Note: the PDK is modified. The flow below ran on IHP SG13G2 with a modified .lib file, in which the cells' delays, pin capacitances and power were randomly rescaled. The results are therefore not those of the original IHP SG13G2. The other PDK files (.lef, .gds, wire RC) are unchanged.

## config.mk

```make
export PLATFORM = ihp-sg13g2
export DESIGN_NAME = rr_arb2
export DESIGN_NICKNAME = d
export VERILOG_FILES = /design/src/rtl/rr_arb2_pkg.sv /design/src/rtl/rr_arb2_mux21.sv /design/src/rtl/rr_arb2.sv
export SDC_FILE = /design/constraint.sdc
export NUM_CORES = 1
export LEC_CHECK = 0
export BUFFER_PORTS_ARGS = -buffer_cell sg13g2_buf_2
export CAP_MARGIN = 20
export CORE_AREA = 22 22 85 88
export CTS_BUF_LIST = sg13g2_buf_2
export DETAILED_ROUTE_END_ITERATION = 8
export DIE_AREA = 0 0 107 110
export GPL_TIMING_DRIVEN = 0
export LIB_FILES = /design/modified/sg13g2_stdcell_typ_1p20V_25C.lib
export SLEW_MARGIN = 20
export SYNTH_ARGS = -nofsm -noshare
export SYNTH_HDL_FRONTEND = slang
export SYNTH_SLANG_ARGS = --single-unit
```

## constraint.sdc

```tcl
create_clock -name clk -period 1.7 [get_ports clk]
set_clock_uncertainty 0.1 [all_clocks]
set_input_delay 0.085 -clock clk [delete_from_list [all_inputs] [get_ports clk]]
set_output_delay 0.085 -clock clk [all_outputs]
set_load 0.02 [all_outputs]
```

## src/rtl/rr_arb2_pkg.sv

```systemverilog
// Shared types and helpers for the two-requester round-robin arbiter.
package rr_arb2_pkg;

    typedef enum logic {IDLE, BURST} arb_state_t;

    // Burst counter width; never narrower than one bit.
    function automatic int cnt_w(input int max_burst);
        return (max_burst > 1) ? $clog2(max_burst) : 1;
    endfunction

endpackage

```

## src/rtl/rr_arb2_mux21.sv

```systemverilog
// Single-bit 2:1 multiplexer; s=0 passes d0, s=1 passes d1.
module mux21 (
    input  logic s,
    input  logic d0,
    input  logic d1,
    output logic y
);

    assign y = s ? d1 : d0;

endmodule

```

## src/rtl/rr_arb2.sv

```systemverilog
// Two-requester round-robin arbiter with bounded bursts, valid/ready handshakes
// and a registered output stage fed through a bank of mux21 cells.
module rr_arb2
    import rr_arb2_pkg::*;
#(
    parameter int W         = 8,
    parameter int MAX_BURST = 4
) (
    input  logic         clk,
    input  logic         rst_n,
    input  logic         d0_valid,
    input  logic [W-1:0] d0_data,
    output logic         d0_ready,
    input  logic         d1_valid,
    input  logic [W-1:0] d1_data,
    output logic         d1_ready,
    output logic         y_valid,
    output logic [W-1:0] y_data,
    input  logic         y_ready,
    output logic         s
);

    localparam int             CW       = cnt_w(MAX_BURST);
    localparam logic [CW-1:0] CNT_LAST = CW'(MAX_BURST - 1);

    arb_state_t    state;
    logic [CW-1:0] cnt;
    logic [W-1:0]  mux_y;
    logic          accept;
    logic          granted_valid;
    logic          xfer;

    assign accept        = !y_valid || y_ready;
    assign granted_valid = s ? d1_valid : d0_valid;
    assign xfer          = (state == BURST) && granted_valid && accept;

    // Readies are masked by reset so nothing is handed off while it is held.
    assign d0_ready = rst_n && (state == BURST) && !s && accept;
    assign d1_ready = rst_n && (state == BURST) &&  s && accept;

    for (genvar i = 0; i < W; i++) begin : g_mux
        mux21 u_mux (
            .s  (s),
            .d0 (d0_data[i]),
            .d1 (d1_data[i]),
            .y  (mux_y[i])
        );
    end

    always_ff @(posedge clk) begin
        if (!rst_n) begin
            state   <= IDLE;
            s       <= 1'b1;
            cnt     <= '0;
            y_valid <= 1'b0;
            y_data  <= '0;
        end else begin
            if (xfer) begin
                y_data  <= mux_y;
                y_valid <= 1'b1;
            end else if (y_ready) begin
                y_valid <= 1'b0;
            end

            case (state)
                IDLE: begin
                    // s is the round-robin pointer: on a tie the other channel wins.
                    if (d0_valid && d1_valid) begin
                        s     <= !s;
                        state <= BURST;
                    end else if (d0_valid) begin
                        s     <= 1'b0;
                        state <= BURST;
                    end else if (d1_valid) begin
                        s     <= 1'b1;
                        state <= BURST;
                    end
                end
                BURST: begin
                    if (!granted_valid) begin
                        cnt   <= '0;
                        state <= IDLE;
                    end else if (accept) begin
                        if (cnt == CNT_LAST) begin
                            cnt   <= '0;
                            state <= IDLE;
                        end else begin
                            cnt <= cnt + 1'b1;
                        end
                    end
                end
                default: state <= IDLE;
            endcase
        end
    end

endmodule

```

## ihp-sg13g2_excerpts/config.mk

```make
# From ihp-sg13g2/config.mk (excerpt)
# The design's config.mk overrides what is set with ?=.
export DONT_USE_CELLS += \
sg13g2_lgcp_1 \
sg13g2_sighold \
sg13g2_slgcp_1 \
sg13g2_dfrbp_2
export IO_PLACER_V ?= Metal2
export IO_PLACER_H ?= Metal3
export MIN_ROUTING_LAYER    ?= Metal2
export MAX_ROUTING_LAYER    ?= Metal5
```

## ihp-sg13g2_excerpts/tech.lef

```lef
# From ihp-sg13g2/lef/sg13g2_tech.lef (excerpt)
LAYER Metal2
  TYPE ROUTING ;
  DIRECTION VERTICAL ;
  PITCH 0.48 ;
  WIDTH 0.20 ;
END Metal2
LAYER Metal3
  TYPE ROUTING ;
  DIRECTION HORIZONTAL ;
  PITCH 0.42 ;
  WIDTH 0.20 ;
END Metal3
LAYER Metal4
  TYPE ROUTING ;
  DIRECTION VERTICAL ;
  PITCH 0.48 ;
  WIDTH 0.20 ;
END Metal4
LAYER Metal5
  TYPE ROUTING ;
  DIRECTION HORIZONTAL ;
  PITCH 0.42 ;
  WIDTH 0.20 ;
END Metal5
# From ihp-sg13g2/lef/sg13g2_stdcell.lef (excerpt)
SITE CoreSite
  CLASS CORE ;
  SIZE 0.48 BY 3.78 ;
END CoreSite
```

## ihp-sg13g2_excerpts/setRC.tcl

```tcl
# From ihp-sg13g2/setRC.tcl (excerpt)
# kohm/um and pF/um, for estimates until the routed wires are extracted.
set_layer_rc -layer Metal2 -resistance 2.53519E-03 -capacitance 1.69121E-04
set_layer_rc -layer Metal3 -resistance 1.54329E-03 -capacitance 1.82832E-04
set_layer_rc -layer Metal4 -resistance 6.31424E-04 -capacitance 1.66454E-04
set_layer_rc -layer Metal5 -resistance 6.84051E-04 -capacitance 8.57431E-05
set_wire_rc -signal -resistance 2.07259E-03 -capacitance 1.73072E-04
set_wire_rc -clock -resistance 2.48603E-03 -capacitance 1.44812E-04
```

## ihp-sg13g2_excerpts/modified/cells.lib

```liberty
/* modified .lib: these are not the original PDK's values */
/* An excerpt, not the whole library; the values are the modified ones that the flow read. Cells:
   for some kinds of gate, the type with the most total area after synthesis (run 1). Some cells of
   the worst setup path after layout (run 1) are included. Some of that path's arcs have their delay
   table, with only the index points near the path's slews and loads. Of an arc's conditions, only
   those that set its delay on the path are kept. Further tables are examples, with their first few
   index points only. Other cells, attributes and tables are omitted. */
/* /design/modified/sg13g2_stdcell_typ_1p20V_25C.lib (modified) */
library (sg13g2_stdcell_typ_1p20V_25C) {
  delay_model : table_lookup;
  capacitive_load_unit (1,pf);
  leakage_power_unit : "1pW";
  time_unit : "1ns";
  voltage_unit : "1V";
  input_threshold_pct_fall : 50;
  input_threshold_pct_rise : 50;
  nom_voltage : 1.2;
  output_threshold_pct_fall : 50;
  output_threshold_pct_rise : 50;
  slew_lower_threshold_pct_fall : 20;
  slew_lower_threshold_pct_rise : 20;
  slew_upper_threshold_pct_fall : 80;
  slew_upper_threshold_pct_rise : 80;
  power_lut_template (POWER_7x7ds1) {
    variable_1 : input_transition_time;
    variable_2 : total_output_net_capacitance;
  }
  lu_table_template (TIMING_DELAY_7x7ds1) {
    variable_1 : input_net_transition;
    variable_2 : total_output_net_capacitance;
  }
  power_lut_template (passive_POWER_7x1ds1) {
    variable_1 : input_transition_time;
  }
  cell (sg13g2_a21oi_1) {
    area : 9.072;
    cell_leakage_power : 153.399;
    pin (Y) {
      direction : "output";
      function : "!((A1*A2)+B1)";
    }
    pin (A1) {
      direction : "input";
      capacitance : 0.00319476;
      rise_capacitance : 0.00316508;
      fall_capacitance : 0.00322444;
    }
    pin (A2) {
      direction : "input";
      capacitance : 0.00323246;
      rise_capacitance : 0.00328157;
      fall_capacitance : 0.00318335;
    }
    pin (B1) {
      direction : "input";
      capacitance : 0.00305099;
      rise_capacitance : 0.00312573;
      fall_capacitance : 0.00297626;
    }
  }
  cell (sg13g2_a221oi_1) {
    area : 14.5152;
    pin (Y) {
      direction : "output";
      function : "!((A1*A2)+(B1*B2)+C1)";
      timing () {
        related_pin : "A2";
        timing_sense : negative_unate;
        timing_type : combinational;
        when : "(A1 * B1 * !B2 * !C1)";
        cell_rise (TIMING_DELAY_7x7ds1) {
          index_1 ("0.0186, 0.0966, 0.174");
          index_2 ("0.001, 0.0234");
          values ( \
            "0.144718, 0.3883", \
            "0.181643, 0.42676", \
            "0.206729, 0.455331" \
          );
        }
      }
    }
    pin (A1) {
      direction : "input";
      capacitance : 0.00314454;
      rise_capacitance : 0.00311773;
      fall_capacitance : 0.00317136;
    }
    pin (A2) {
      direction : "input";
      capacitance : 0.00318262;
      rise_capacitance : 0.00323381;
      fall_capacitance : 0.00313144;
    }
    pin (B1) {
      direction : "input";
      capacitance : 0.0031;
      rise_capacitance : 0.00309118;
      fall_capacitance : 0.00310882;
    }
    pin (B2) {
      direction : "input";
      capacitance : 0.00320183;
      rise_capacitance : 0.00327036;
      fall_capacitance : 0.0031333;
    }
    pin (C1) {
      direction : "input";
      capacitance : 0.00302725;
      rise_capacitance : 0.00310937;
      fall_capacitance : 0.00294514;
    }
  }
  cell (sg13g2_and2_1) {
    area : 9.072;
    cell_leakage_power : 209.167;
    pin (X) {
      direction : "output";
      function : "(A*B)";
      timing () {
        related_pin : "A";
        timing_sense : positive_unate;
        timing_type : combinational;
        cell_rise (TIMING_DELAY_7x7ds1) {
          index_1 ("0.0186, 0.0966");
          index_2 ("0.001, 0.0234");
          values ( \
            "0.053701, 0.109416", \
            "0.0797746, 0.136278" \
          );
        }
      }
    }
    pin (A) {
      direction : "input";
      capacitance : 0.00233916;
      rise_capacitance : 0.00234082;
      fall_capacitance : 0.00233748;
    }
    pin (B) {
      direction : "input";
      capacitance : 0.00233323;
      rise_capacitance : 0.00238234;
      fall_capacitance : 0.00228412;
    }
  }
  cell (sg13g2_buf_4) {
    area : 14.5152;
    pin (X) {
      direction : "output";
      function : "A";
      timing () {
        related_pin : "A";
        timing_sense : positive_unate;
        timing_type : combinational;
        cell_fall (TIMING_DELAY_7x7ds1) {
          index_1 ("0.0186, 0.0966, 0.174");
          index_2 ("0.001, 0.0936, 0.156");
          values ( \
            "0.0843002, 0.170972, 0.21878", \
            "0.134791, 0.222824, 0.270844", \
            "0.168109, 0.258958, 0.306935" \
          );
        }
      }
    }
    pin (A) {
      direction : "input";
      capacitance : 0.00322087;
      rise_capacitance : 0.0033575;
      fall_capacitance : 0.00308425;
    }
  }
  cell (sg13g2_buf_8) {
    area : 23.5872;
    cell_leakage_power : 921.278;
    pin (X) {
      direction : "output";
      function : "A";
    }
    pin (A) {
      direction : "input";
      capacitance : 0.00745223;
      rise_capacitance : 0.0075767;
      fall_capacitance : 0.00732777;
    }
  }
  cell (sg13g2_dfrbpq_1) {
    area : 48.9888;
    cell_leakage_power : 500.306;
    pin (Q) {
      direction : "output";
      function : "IQ";
    }
    pin (CLK) {
      direction : "input";
      capacitance : 0.00310204;
      rise_capacitance : 0.00332567;
      fall_capacitance : 0.00284114;
      internal_power () {
        rise_power (passive_POWER_7x1ds1) {
          index_1 ("0.0186, 0.0966");
          values ( \
            "0.0151341, 0.0146049" \
          );
        }
      }
    }
    pin (D) {
      direction : "input";
      capacitance : 0.00158997;
      rise_capacitance : 0.00157867;
      fall_capacitance : 0.00160129;
    }
    pin (RESET_B) {
      direction : "input";
      capacitance : 0.00569706;
      rise_capacitance : 0.00570818;
      fall_capacitance : 0.00568779;
    }
    ff (IQ,IQN) {
      clear : "RESET_B'";
      clocked_on : "CLK";
      next_state : "D";
    }
  }
  cell (sg13g2_dfrbpq_2) {
    area : 50.8032;
    pin (Q) {
      direction : "output";
      function : "IQ";
      timing () {
        related_pin : "CLK";
        timing_sense : non_unate;
        timing_type : rising_edge;
        cell_fall (TIMING_DELAY_7x7ds1) {
          index_1 ("0.0966, 0.174, 0.3294");
          index_2 ("0.001, 0.0468, 0.078");
          values ( \
            "0.255466, 0.333343, 0.377214", \
            "0.28711, 0.36498, 0.408856", \
            "0.332935, 0.410815, 0.454719" \
          );
        }
      }
    }
    pin (CLK) {
      direction : "input";
      capacitance : 0.00311255;
      rise_capacitance : 0.00333656;
      fall_capacitance : 0.0028512;
    }
    pin (D) {
      direction : "input";
      capacitance : 0.00159407;
      rise_capacitance : 0.00158293;
      fall_capacitance : 0.00160523;
    }
    pin (RESET_B) {
      direction : "input";
      capacitance : 0.00574641;
      rise_capacitance : 0.00575801;
      fall_capacitance : 0.00573674;
    }
    ff (IQ,IQN) {
      clear : "RESET_B'";
      clocked_on : "CLK";
      next_state : "D";
    }
  }
  cell (sg13g2_inv_1) {
    area : 5.4432;
    cell_leakage_power : 59.853;
    pin (Y) {
      direction : "output";
      function : "!(A)";
      timing () {
        related_pin : "A";
        timing_sense : negative_unate;
        timing_type : combinational;
        cell_rise (TIMING_DELAY_7x7ds1) {
          index_1 ("0.0186, 0.0966, 0.174");
          index_2 ("0.001, 0.0234, 0.039");
          values ( \
            "0.01748, 0.0721624, 0.108916", \
            "0.0338584, 0.108272, 0.146491", \
            "0.0420404, 0.136876, 0.179551" \
          );
        }
      }
    }
    pin (A) {
      direction : "input";
      capacitance : 0.00229396;
      rise_capacitance : 0.00233536;
      fall_capacitance : 0.00225257;
    }
  }
  cell (sg13g2_mux2_1) {
    area : 18.144;
    cell_leakage_power : 256.193;
    pin (X) {
      direction : "output";
      function : "(!S*A0)+(S*A1)";
      timing () {
        related_pin : "S";
        timing_sense : negative_unate;
        timing_type : combinational;
        when : "(A0 * !A1)";
        cell_rise (TIMING_DELAY_7x7ds1) {
          index_1 ("0.0186, 0.0966");
          index_2 ("0.001, 0.0234");
          values ( \
            "0.127118, 0.203284", \
            "0.163749, 0.24003" \
          );
        }
      }
      internal_power () {
        related_pin : "S";
        rise_power (POWER_7x7ds1) {
          index_1 ("0.0186, 0.0966");
          index_2 ("0.001, 0.0234, 0.039");
          values ( \
            "0.0107106, 0.0111597, 0.0111921", \
            "0.0106028, 0.0110291, 0.0110981" \
          );
        }
      }
    }
    pin (A0) {
      direction : "input";
      capacitance : 0.00228005;
      rise_capacitance : 0.00231487;
      fall_capacitance : 0.00224523;
    }
    pin (A1) {
      direction : "input";
      capacitance : 0.00236538;
      rise_capacitance : 0.00240006;
      fall_capacitance : 0.0023307;
    }
    pin (S) {
      direction : "input";
      capacitance : 0.00414125;
      rise_capacitance : 0.0041792;
      fall_capacitance : 0.0041033;
    }
  }
  cell (sg13g2_nand3_1) {
    area : 9.072;
    cell_leakage_power : 93.2877;
    pin (Y) {
      direction : "output";
      function : "!(A*B*C)";
      timing () {
        related_pin : "C";
        timing_sense : negative_unate;
        timing_type : combinational;
        cell_fall (TIMING_DELAY_7x7ds1) {
          index_1 ("0.0186, 0.0966, 0.174");
          index_2 ("0.001, 0.0234");
          values ( \
            "0.0651523, 0.219465", \
            "0.0944979, 0.25509", \
            "0.113873, 0.285209" \
          );
        }
      }
    }
    pin (A) {
      direction : "input";
      capacitance : 0.00215983;
      rise_capacitance : 0.0021868;
      fall_capacitance : 0.00213285;
    }
    pin (B) {
      direction : "input";
      capacitance : 0.00225712;
      rise_capacitance : 0.00233618;
      fall_capacitance : 0.00217805;
    }
    pin (C) {
      direction : "input";
      capacitance : 0.00223438;
      rise_capacitance : 0.00232519;
      fall_capacitance : 0.00214357;
    }
  }
  cell (sg13g2_nor2b_1) {
    area : 9.072;
    cell_leakage_power : 157.612;
    pin (Y) {
      direction : "output";
      function : "!(A+!B_N)";
      timing () {
        related_pin : "A";
        timing_sense : negative_unate;
        timing_type : combinational;
        cell_rise (TIMING_DELAY_7x7ds1) {
          index_1 ("0.0186, 0.0966, 0.174");
          index_2 ("0.001, 0.0234, 0.039");
          values ( \
            "0.0328495, 0.156322, 0.240178", \
            "0.0541763, 0.189125, 0.273088", \
            "0.0656732, 0.220226, 0.305513" \
          );
        }
      }
      internal_power () {
        related_pin : "B_N";
        rise_power (POWER_7x7ds1) {
          index_1 ("0.0186, 0.0966");
          index_2 ("0.001, 0.0234");
          values ( \
            "0.00449682, 0.0046692", \
            "0.00439413, 0.00461478" \
          );
        }
      }
    }
    pin (A) {
      direction : "input";
      capacitance : 0.00277731;
      rise_capacitance : 0.00284751;
      fall_capacitance : 0.0027071;
    }
    pin (B_N) {
      direction : "input";
      capacitance : 0.00215263;
      rise_capacitance : 0.00218132;
      fall_capacitance : 0.00212395;
    }
  }
  cell (sg13g2_o21ai_1) {
    area : 9.072;
    cell_leakage_power : 111.443;
    pin (Y) {
      direction : "output";
      function : "!((A1+A2)*B1)";
      timing () {
        related_pin : "A1";
        timing_sense : negative_unate;
        timing_type : combinational;
        cell_rise (TIMING_DELAY_7x7ds1) {
          index_1 ("0.0186, 0.0966, 0.174");
          index_2 ("0.001, 0.0234");
          values ( \
            "0.0775361, 0.259407", \
            "0.110604, 0.296997", \
            "0.132105, 0.329167" \
          );
        }
      }
    }
    pin (A1) {
      direction : "input";
      capacitance : 0.00357384;
      rise_capacitance : 0.00367203;
      fall_capacitance : 0.00347566;
    }
    pin (A2) {
      direction : "input";
      capacitance : 0.00354104;
      rise_capacitance : 0.00373919;
      fall_capacitance : 0.00334288;
    }
    pin (B1) {
      direction : "input";
      capacitance : 0.00340221;
      rise_capacitance : 0.0034976;
      fall_capacitance : 0.00330682;
    }
  }
  cell (sg13g2_or4_1) {
    area : 14.5152;
    cell_leakage_power : 153.895;
    pin (X) {
      direction : "output";
      function : "(A+B+C+D)";
      timing () {
        related_pin : "A";
        timing_sense : positive_unate;
        timing_type : combinational;
        cell_rise (TIMING_DELAY_7x7ds1) {
          index_1 ("0.0186, 0.0966, 0.174");
          index_2 ("0.001, 0.0234");
          values ( \
            "0.074305, 0.15091", \
            "0.121693, 0.19813", \
            "0.154439, 0.232234" \
          );
        }
      }
    }
    pin (A) {
      direction : "input";
      capacitance : 0.00188913;
      rise_capacitance : 0.00189874;
      fall_capacitance : 0.00187952;
    }
    pin (B) {
      direction : "input";
      capacitance : 0.00182292;
      rise_capacitance : 0.00184854;
      fall_capacitance : 0.0017973;
    }
    pin (C) {
      direction : "input";
      capacitance : 0.001799;
      rise_capacitance : 0.00183622;
      fall_capacitance : 0.0017618;
    }
    pin (D) {
      direction : "input";
      capacitance : 0.00173907;
      rise_capacitance : 0.0018152;
      fall_capacitance : 0.00166295;
    }
  }
  cell (sg13g2_tiehi) {
    area : 7.2576;
    cell_leakage_power : 68.518;
    pin (L_HI) {
      direction : "output";
      function : "1";
    }
  }
}
```

Results with the modified .lib:
# == Word-level counts from Yosys, hierarchy flattened ==
# Index checks and enable logic that the tools add are counted.
# totals
reg_bits,13
latch_bits,0
mem_bits_rw,0
rom_bits,0
input_bits,21
elab_cells,48
memories,0
# classes
n_addsub,1
multipliers,0
n_div,0
order_cmp,0
eq_ne,2
shifts,0
muxes,24
bitwise_logic,1
reduce_logical,15
# op_table
operator,count
$mux W1,20
$logic_and A1 B1 Y1,8
$mux W2,3
$reduce_and A2 Y1,2
$reduce_bool A3 Y1,1
$add A2 B1 Y2 const B,1
$eq A2 B2 Y1 const B,1
$logic_not A1 Y1,2
$ne A2 B2 Y1 const B,1
$pmux W1 S2,1
$reduce_bool A2 Y1,1
$logic_or A1 B1 Y1,1
$not A1 Y1,1

# == Longest topological paths before layout ==
# Gate-level depths: netlist (run 1).
# depth
ltp_word,5
mapped_depth,6

# == By module ==
# From an unflattened synthesis (run 1), not the netlist that was laid out.
# hier_totals
hier_cells,70
hier_area_um2,1310.0
# modules_own_cells
module,instances,cells_each,area_per_inst_um2,seq_area_each_um2
rr_arb2,1,62,1164.8,636.9
mux21,8,1,18.1,0.0

# == Least setup slack after synthesis (run 1) ==
# OpenSTA, ideal clock, no wires.
# synth_path
path_kind,register to register
startpoint,register s
endpoint,register cnt[0]
setup_time_ps,181
arrival_ps,999
required_ps,1419
slack_ps,420
path_stages_with_launch,6
period_less_slack_ps,1280
path_cell_list,dfrbpq_1 > mux2_1 > nand3_1 > buf_4 > buf_8 > a221oi_1
# synth_between
elab_chain_cells,3
word_cells_on_any_way,4
classes_between,eq/ne: 1; mux: 2; reduce/logical: 1
# synth_lines
item,line_no,rtl
"start, declared",rr_arb2.sv:20,output logic s
"start signal, assigned",rr_arb2.sv:69,s <= !s;
$mux W1 (*),rr_arb2.sv:34,assign granted_valid = s ? d1_valid : d0_valid;
$ne A2 B2 Y1 (no line),n/a,
$reduce_and A2 Y1 (no line),n/a,
"end signal, assigned",rr_arb2.sv:88,cnt <= cnt + 1'b1;
"end, declared",rr_arb2.sv:27,logic [CW-1:0] cnt;
# Mark *: on every way between the ends. The rest lies on a longest branch, timed or not.
# A chain may end at the register's enable or synchronous reset.

# == Final worst setup path (run 1) ==
# Ends and elaborated chain as after synthesis.

# == The excerpt's cells in the synthesized netlist (run 1) ==
# synth_cells_by_type
lib_cell,count,total_area_um2
dfrbpq_1,13,636.9
mux2_1,9,163.3
nor2b_1,9,81.6
nand3_1,5,45.4
a21oi_1,3,27.2
o21ai_1,3,27.2
buf_8,1,23.6
inv_1,4,21.8
a221oi_1,1,14.5
buf_4,1,14.5
or4_1,1,14.5
and2_1,1,9.1
tiehi,1,7.3
types not in the excerpt (6),27,219.5
total,79,1306.4

# == Worst setup path after layout (run 1), arc by arc ==
# Loads are pin plus wire capacitance. Wire resistance can move a delay away from a plain table lookup.
# layout_launch
path_kind,register to register
launch_clock_arrival_ns,0.2380
# layout_path_arcs
lib_cell,arc,edge_in_out,wire_delay_in_ns,in_slew_ns,load_pF,cell_delay_ns
dfrbpq_2,CLK->Q,rise->fall,0.0000,0.1014,0.0128,0.2774
mux2_1,S->X,fall->rise,0.0001,0.0411,0.0160,0.1887
nand3_1,C->Y,rise->fall,0.0001,0.0873,0.0041,0.1131
buf_4,A->X,fall->fall,0.0000,0.0777,0.0082,0.1294
buf_4,A->X,fall->fall,0.0001,0.0318,0.0396,0.1286
buf_8,A->X,fall->fall,0.0006,0.0592,0.0122,0.1165
buf_2,A->X,fall->fall,0.0001,0.0291,0.0334,0.1475
a221oi_1,A2->Y,fall->rise,0.0008,0.0853,0.0025,0.1923
# layout_path_end
arrival_ns,1.5335
required_ns,1.6704
slack_ns,0.1369

Results with the modified .lib:
==> results of run 1 <==
per-layer routing:
| metal | global-route usage | share of wire | up-vias |
|---|---|---|---|
| Metal5 | 0 | 0 | - |
| Metal4 | 0 | 0.013 | 0 |
| Metal3 | 0.0576 | 0.45 | 8 |
| Metal2 | 0.0882 | 0.53 | 275 |
| Metal1 | - | - | 369 |
metrics by stage:
| stage | hold slack, ps | total power, mW | std cells | util | instance area (um^2) |
|---|---|---|---|---|---|
| final | 31.4 | 0.843 | 133 | 0.441 | 1780 |
| after global routing | 34.3 | 0.874 | 133 | 0.441 | 1780 |
| after CTS | 15.2 | 0.850 | 132 | 0.437 | 1770 |
| after detailed placement | 214 | 0.751 | 127 | 0.424 | 1710 |
| after floorplan | 85.0 | 0.700 | 91 | - | 1390 |
| after global placement | 211 | 0.745 | 123 | 0.417 | 1680 |
kinds of logic (layout without fill, tap and decap cells):
group	after synthesis	count (layout)
AND/OR/NAND/NOR	40	40
flip-flops	13	13
multiplexers	9	9
AO/OA/AOI/OAI	8	8
buffers and inverters	8	50
other	1	13
final timing paths:
kind / from / endpoint / slack, ps / depth (start not counted)
setup / recovery: s / cnt[0] / 140 / 7
hold / removal: d1_valid / s / 30 / 3
setup reg to reg: s / cnt[0] / 140 / 7
hold reg to reg: y_data[3] / y_data[3] / 270 / 2
cell usage in the layout, fill, tap and decap left out, drive strengths merged:
cell and instances:
a21o 1, a21oi 3, a221oi 1, and2 1
buf 44, dfrbpq 13, dlygate4sd3 1, inv 5
mux2 9, nand2 3, nand2b 2, nand3 5
nor2 11, nor2b 9, nor3 8, o21ai 3
or4 1, tiehi 13
sequential cells by signal, indices dropped and copies added, names as in the netlist:
signal	cells
s	1
y_data	8
state	1
cnt	2
y_valid	1
power by group through the flow:
stage / Clock (mW) / Combinational [mW] / Sequential (mW)
2_1_floorplan: 0 / 0.0692 / 0.630
3_3_place_gp: 0 / 0.124 / 0.621
3_5_place_dp: 0 / 0.130 / 0.621
4_1_cts: 0.112 / 0.132 / 0.606
5_1_grt: 0.120 / 0.148 / 0.606
6_report: 0.105 / 0.134 / 0.605
final cells by class:
type / instances / share of cell area
inverter: 4 / 0.0122
timing repair buffer: 38 / 0.198
sequential: 13 / 0.359
clock buffer: 3 / 0.0153
tie: 13 / 0.0530
multi-input combinational: 57 / 0.330
buffer: 4 / 0.0296
clock inverter: 1 / 0.00306
worst max-delay path, cell delays in order, from the launching register on:
cell and delay (ps):
dfrbpq_2 280, mux2_1 190, nand3_1 110, buf_4 130
buf_4 130, buf_8 120, buf_2 150, a221oi_1 190
timing repair:
action                                  CTS  global route
hold buffers                              1             0
endpoints found under the setup margin    7             7
setup buffers                             0             1
endpoints found under the hold margin     3             0
gates resized for setup                   3             1
==> run_results.csv, run 1 <==
group,metric,value,unit
yosys,yosysWarnings,1,
placement,pre_cts_ws,-132,ps
finish,final_nets,155,
pwr,power_frac_comb,0.159,
yosys,synth_compound_area_frac,0.0625,
finish,drive_gt1_frac,0.301,
clock_network,clockRootBuffer,"buf_2",
pwr,power_density,474,mW/mm^2
finish,seqCellArea,639,um^2
yosys,synth_seq_cells,13,
yosys,syn_inst,79,
floorplanning,io_pins,33,
yosys,yosysUniqueCellTypes,19,
timing,tns,0,ps
clock_network,cts_sinks,13,
floorplanning,die_w,107,um
pwr,p_switching,0.133,mW
yosys,ys_seq_area_frac,0.488,
routing,metal2_length,1560,um
yosys,yosysTopAreaCell,"dfrbpq_1",
floorplanning,tapCellCount,0,
pwr,seqPwrFrac,0.717,
timing,clock.fmax,640,MHz
floorplanning,die_h,110,um
timing,finalHoldViolCount,0,
yosys,yosys.cell_count.top_type,"dfrbpq_1",
floorplanning,dieArea,0.0118,mm^2
routing,wl,2920,um
grt,track_usage,0.0357,
routing,drc,0,
timing,fin_crit,1560,ps
pwr,swShare,0.158,
timing,setup_viol,0,
routing,routed_via_density,4.90,
pwr,ir_worst_vdd,1.91,mV
clock_network,clockBufferDepth,2,
timing,slew_headroom,0.896,
yosys,synthSimpleGateAreaFrac,0.263,
finish,area_delta_synth_final,36.3,%
placement,hpwl,2460,um
clock_network,cts.clk_slew.worst_paths,100,ps
clock_network,cts_tree,"done",
pwr,leakage,172,nW
grt,antenna_found_initial,0,
yosys,synth_ff_type,"dfrbpq_1",
yosys,yosys.area_share.xor_xnor,0,
routing,vias,652,
yosys,synth_common_cells,"dfrbpq_1 (13), nor2_1 (11), mux2_1 (9), nor2b_1 (9), nor3_1 (8)",
hold_path,min_path_type,"in -> reg",
grt,grt_pass1_vias,713,
run_status,status,"finished, final reports clean",
routing,drt_pass1_iterations,4,
routing,wl_metal4,38,um
pwr,p_int,0.710,mW
clock_network,h-tree-depth,1,
finish,fillers,269,
floorplanning,num_rows,17,
routing,drtIter0Drc,22,
placement,gp_congestion,0.513,
critical_path,crit_required,1670,ps
routing,drt-wirelength-per-cell,22.0,um
clock_network,clk_latency,240,ps
critical_path,end_kind,"flop",
routing,antenna_left,0,
timing,worstMarginPinSlew,261,ps
yosys,synth.cell_area,0.00131,mm^2
grt,grt_pass1_wl,4540,um
yosys,synth_comb_area_leader,"simple AND/OR/NAND/NOR gates",
clock_network,numCtsBuffers,3,
run,cap_violations,0,
floorplanning,start_util,0.323,
critical_path,worstSetupPathType,"reg -> reg",
grt,grt_max_degree,9,
timing,fin_ws,137,ps
finish,n_antenna_cell,0,
critical_path,worst_setup_path_start_kind,"flop",
timing,period_share,0.919,
timing,maxSlewViolCount,0,
finish,multi_input_area,588,um^2
grt,grt_overflow,0,
critical_path,path_max_fanout,8,
timing,drv_fanout,0,
timing,rsz0062_at_grt,"no",
yosys,yosys.area.top_type_share,0.488,
pwr,clockPowerShare,0.124,
yosys,synthMuxAreaShare,0.125,
routing,wl_metal3,1330,um
placement,io_buffers,32,
critical_path,critical_path_arrival,1530,ps
floorplanning,core,0.00404,mm^2
yosys,synth_area_leaders,"dfrbpq_1 (49%), mux2_1 (13%), nor2b_1 (6.3%)",
yosys,avgSynthCellArea,16.5,um^2
No activity file was read; power rests on OpenSTA's default activity.
==> run 2: changes to the inputs <==
- RECOVER_POWER: not set -> 100
Results with the modified .lib:
==> run_results.csv, run 2 (synthesis results as in run 1) <==
group,metric,value,unit
pwr,p_int,0.705,mW
floorplanning,tapCellCount,0,
finish,n_antenna_cell,0,
grt,grt_pass1_vias,713,
routing,drt_pass1_iterations,4,
critical_path,crit_start,"s",
timing,slew_headroom,0.895,
timing,worstMarginPinSlew,262,ps
finish,area_delta_synth_final,34.4,%
timing,finalHoldViolCount,0,
grt,track_usage,0.0357,
pwr,ir_worst_vdd,2.09,mV
clock_network,h-tree-depth,1,
hold_path,min_path_type,"in -> reg",
critical_path,critical_path_arrival,1530,ps
clock_network,clockRootBuffer,"buf_2",
pwr,p_switching,0.133,mW
clock_network,clk_latency,240,ps
floorplanning,die_w,107,um
critical_path,r2r_slack,140,ps
timing,rsz0062_at_grt,"no",
finish,fillers,274,
grt,antenna_found_initial,0,
routing,vias,648,
placement,gp_congestion,0.513,
finish,largest_register_ffs,8,
placement,hpwl,2460,um
critical_path,path_max_fanout,8,
floorplanning,core,0.00404,mm^2
finish,top_register,"y_data",
timing,period_share,0.918,
critical_path,worstSetupPathType,"reg -> reg",
grt,grt_overflow,0,
critical_path,worst_setup_path_start_kind,"flop",
timing,fin_crit,1560,ps
floorplanning,io_pins,33,
floorplanning,num_rows,17,
clock_network,clockBufferDepth,2,
pwr,power_frac_comb,0.153,
pwr,power_density,477,mW/mm^2
pwr,seqPwrFrac,0.721,
routing,drt-wirelength-per-cell,21.8,um
timing,clock.fmax,641,MHz
routing,drc,0,
floorplanning,start_util,0.323,
grt,grt_max_degree,9,
finish,layout_commonest_cell,"buf_2",
pwr,p_total,0.838,mW
pwr,clockPowerShare,0.125,
timing,setup_viol,0,
critical_path,rr_startpoint,"s",
routing,routed_via_density,4.87,
grt,grt_pass1_wl,4540,um
pwr,swShare,0.158,
timing,drv_fanout,0,
routing,drtIter0Drc,20,
run_status,status,"finished, final reports clean",
finish,top_regs,"y_data (8), cnt (2)",
floorplanning,dieArea,0.0118,mm^2
clock_network,cts_tree,"done",
finish,final_cell_mix,"buf_2 (23), buf_1 (18), tiehi (13), dfrbpq_1 (12), nor2_1 (11)",
floorplanning,die_h,110,um
placement,dpl.cell_count,127,
clock_network,cts.clk_slew.worst_paths,100,ps
clock_network,numCtsBuffers,3,
critical_path,crit_required,1670,ps
routing,antenna_left,0,
timing,maxSlewViolCount,0,
run,cap_violations,0,
critical_path,end_kind,"flop",
placement,io_buffers,32,
finish,stdcell_count,133,
finish,drive_gt1_frac,0.203,
routing,wl,2900,um
pwr,leakage,172,nW
finish,final_nets,155,
clock_network,cts_sinks,13,
hold_path,worst_hold_startpoint,"d1_valid",
-- run 2: cell types whose count changed in the layout (fill, tap and decap cells not counted) --
cell and change:
buf_1 +13, buf_2 -13
-- run 2: per-stage QoR --
step,area [um^2],hold slack [ps],utilization,setup WS (ps),TNS (ps)
3_5_place_dp,1710,214,0.424,-132,-843
6_report,1760,31.4,0.435,140,0
3_3_place_gp,1680,211,0.417,370,0
4_1_cts,1770,15.2,0.437,28.7,0
2_1_floorplan,1390,85.0,-,420,0
5_1_grt,1760,34.3,0.435,42.8,0
-- run 2: per-layer routing --
layer / GRT usage / wire (um)
Metal2: 0.0882 / 1560
Metal3: 0.0576 / 1310
Metal4: 0 / 31
Metal5: 0 / 0
-- run 2: final timing paths --
path | end | depth (start not counted)
setup reg to reg | cnt[0] | 7
hold reg to reg | y_data[0] | 2
setup / recovery | cnt[0] | 7
hold / removal | s | 3
-- run 2: repair_timing --
| item | in CTS | in global routing |
|---|---|---|
| hold buffers | 1 | 0 |
| endpoints found under the hold margin | 3 | 0 |
| pin swaps | 0 | 0 |
| gates resized for setup | 3 | 1 |
| setup endpoints to repair | 7 | 7 |
| setup buffers | 0 | 1 |
-- run 2: power groups by stage --
stage | Sequential, mW | Clock, mW | Combinational (mW)
CTS | 0.606 | 0.112 | 0.132
global route | 0.605 | 0.120 | 0.143
floorplan | 0.630 | 0 | 0.0692
global placement | 0.621 | 0 | 0.124
finish | 0.604 | 0.105 | 0.128
detailed placement | 0.621 | 0 | 0.130
-- run 2: area by class of cell --
cell class | instances | area [um^2] | area share
repair buffers | 38 | 328 | 0.187
clock inverters | 1 | 5.44 | 0.00310
multi-input cells | 57 | 588 | 0.335
tie cells | 13 | 94.3 | 0.0537
flip-flops and latches | 13 | 639 | 0.364
plain buffers | 4 | 52.6 | 0.0300
clock buffers | 3 | 27.2 | 0.0155
inverters | 4 | 21.8 | 0.0124
-- run 2: worst max-delay path: stages (launching register included) --
cell and delay [ps]:
dfrbpq_2 280, mux2_1 190, nand3_1 110, buf_4 130, buf_4 130, buf_8 120, buf_2 150, a221oi_1 190
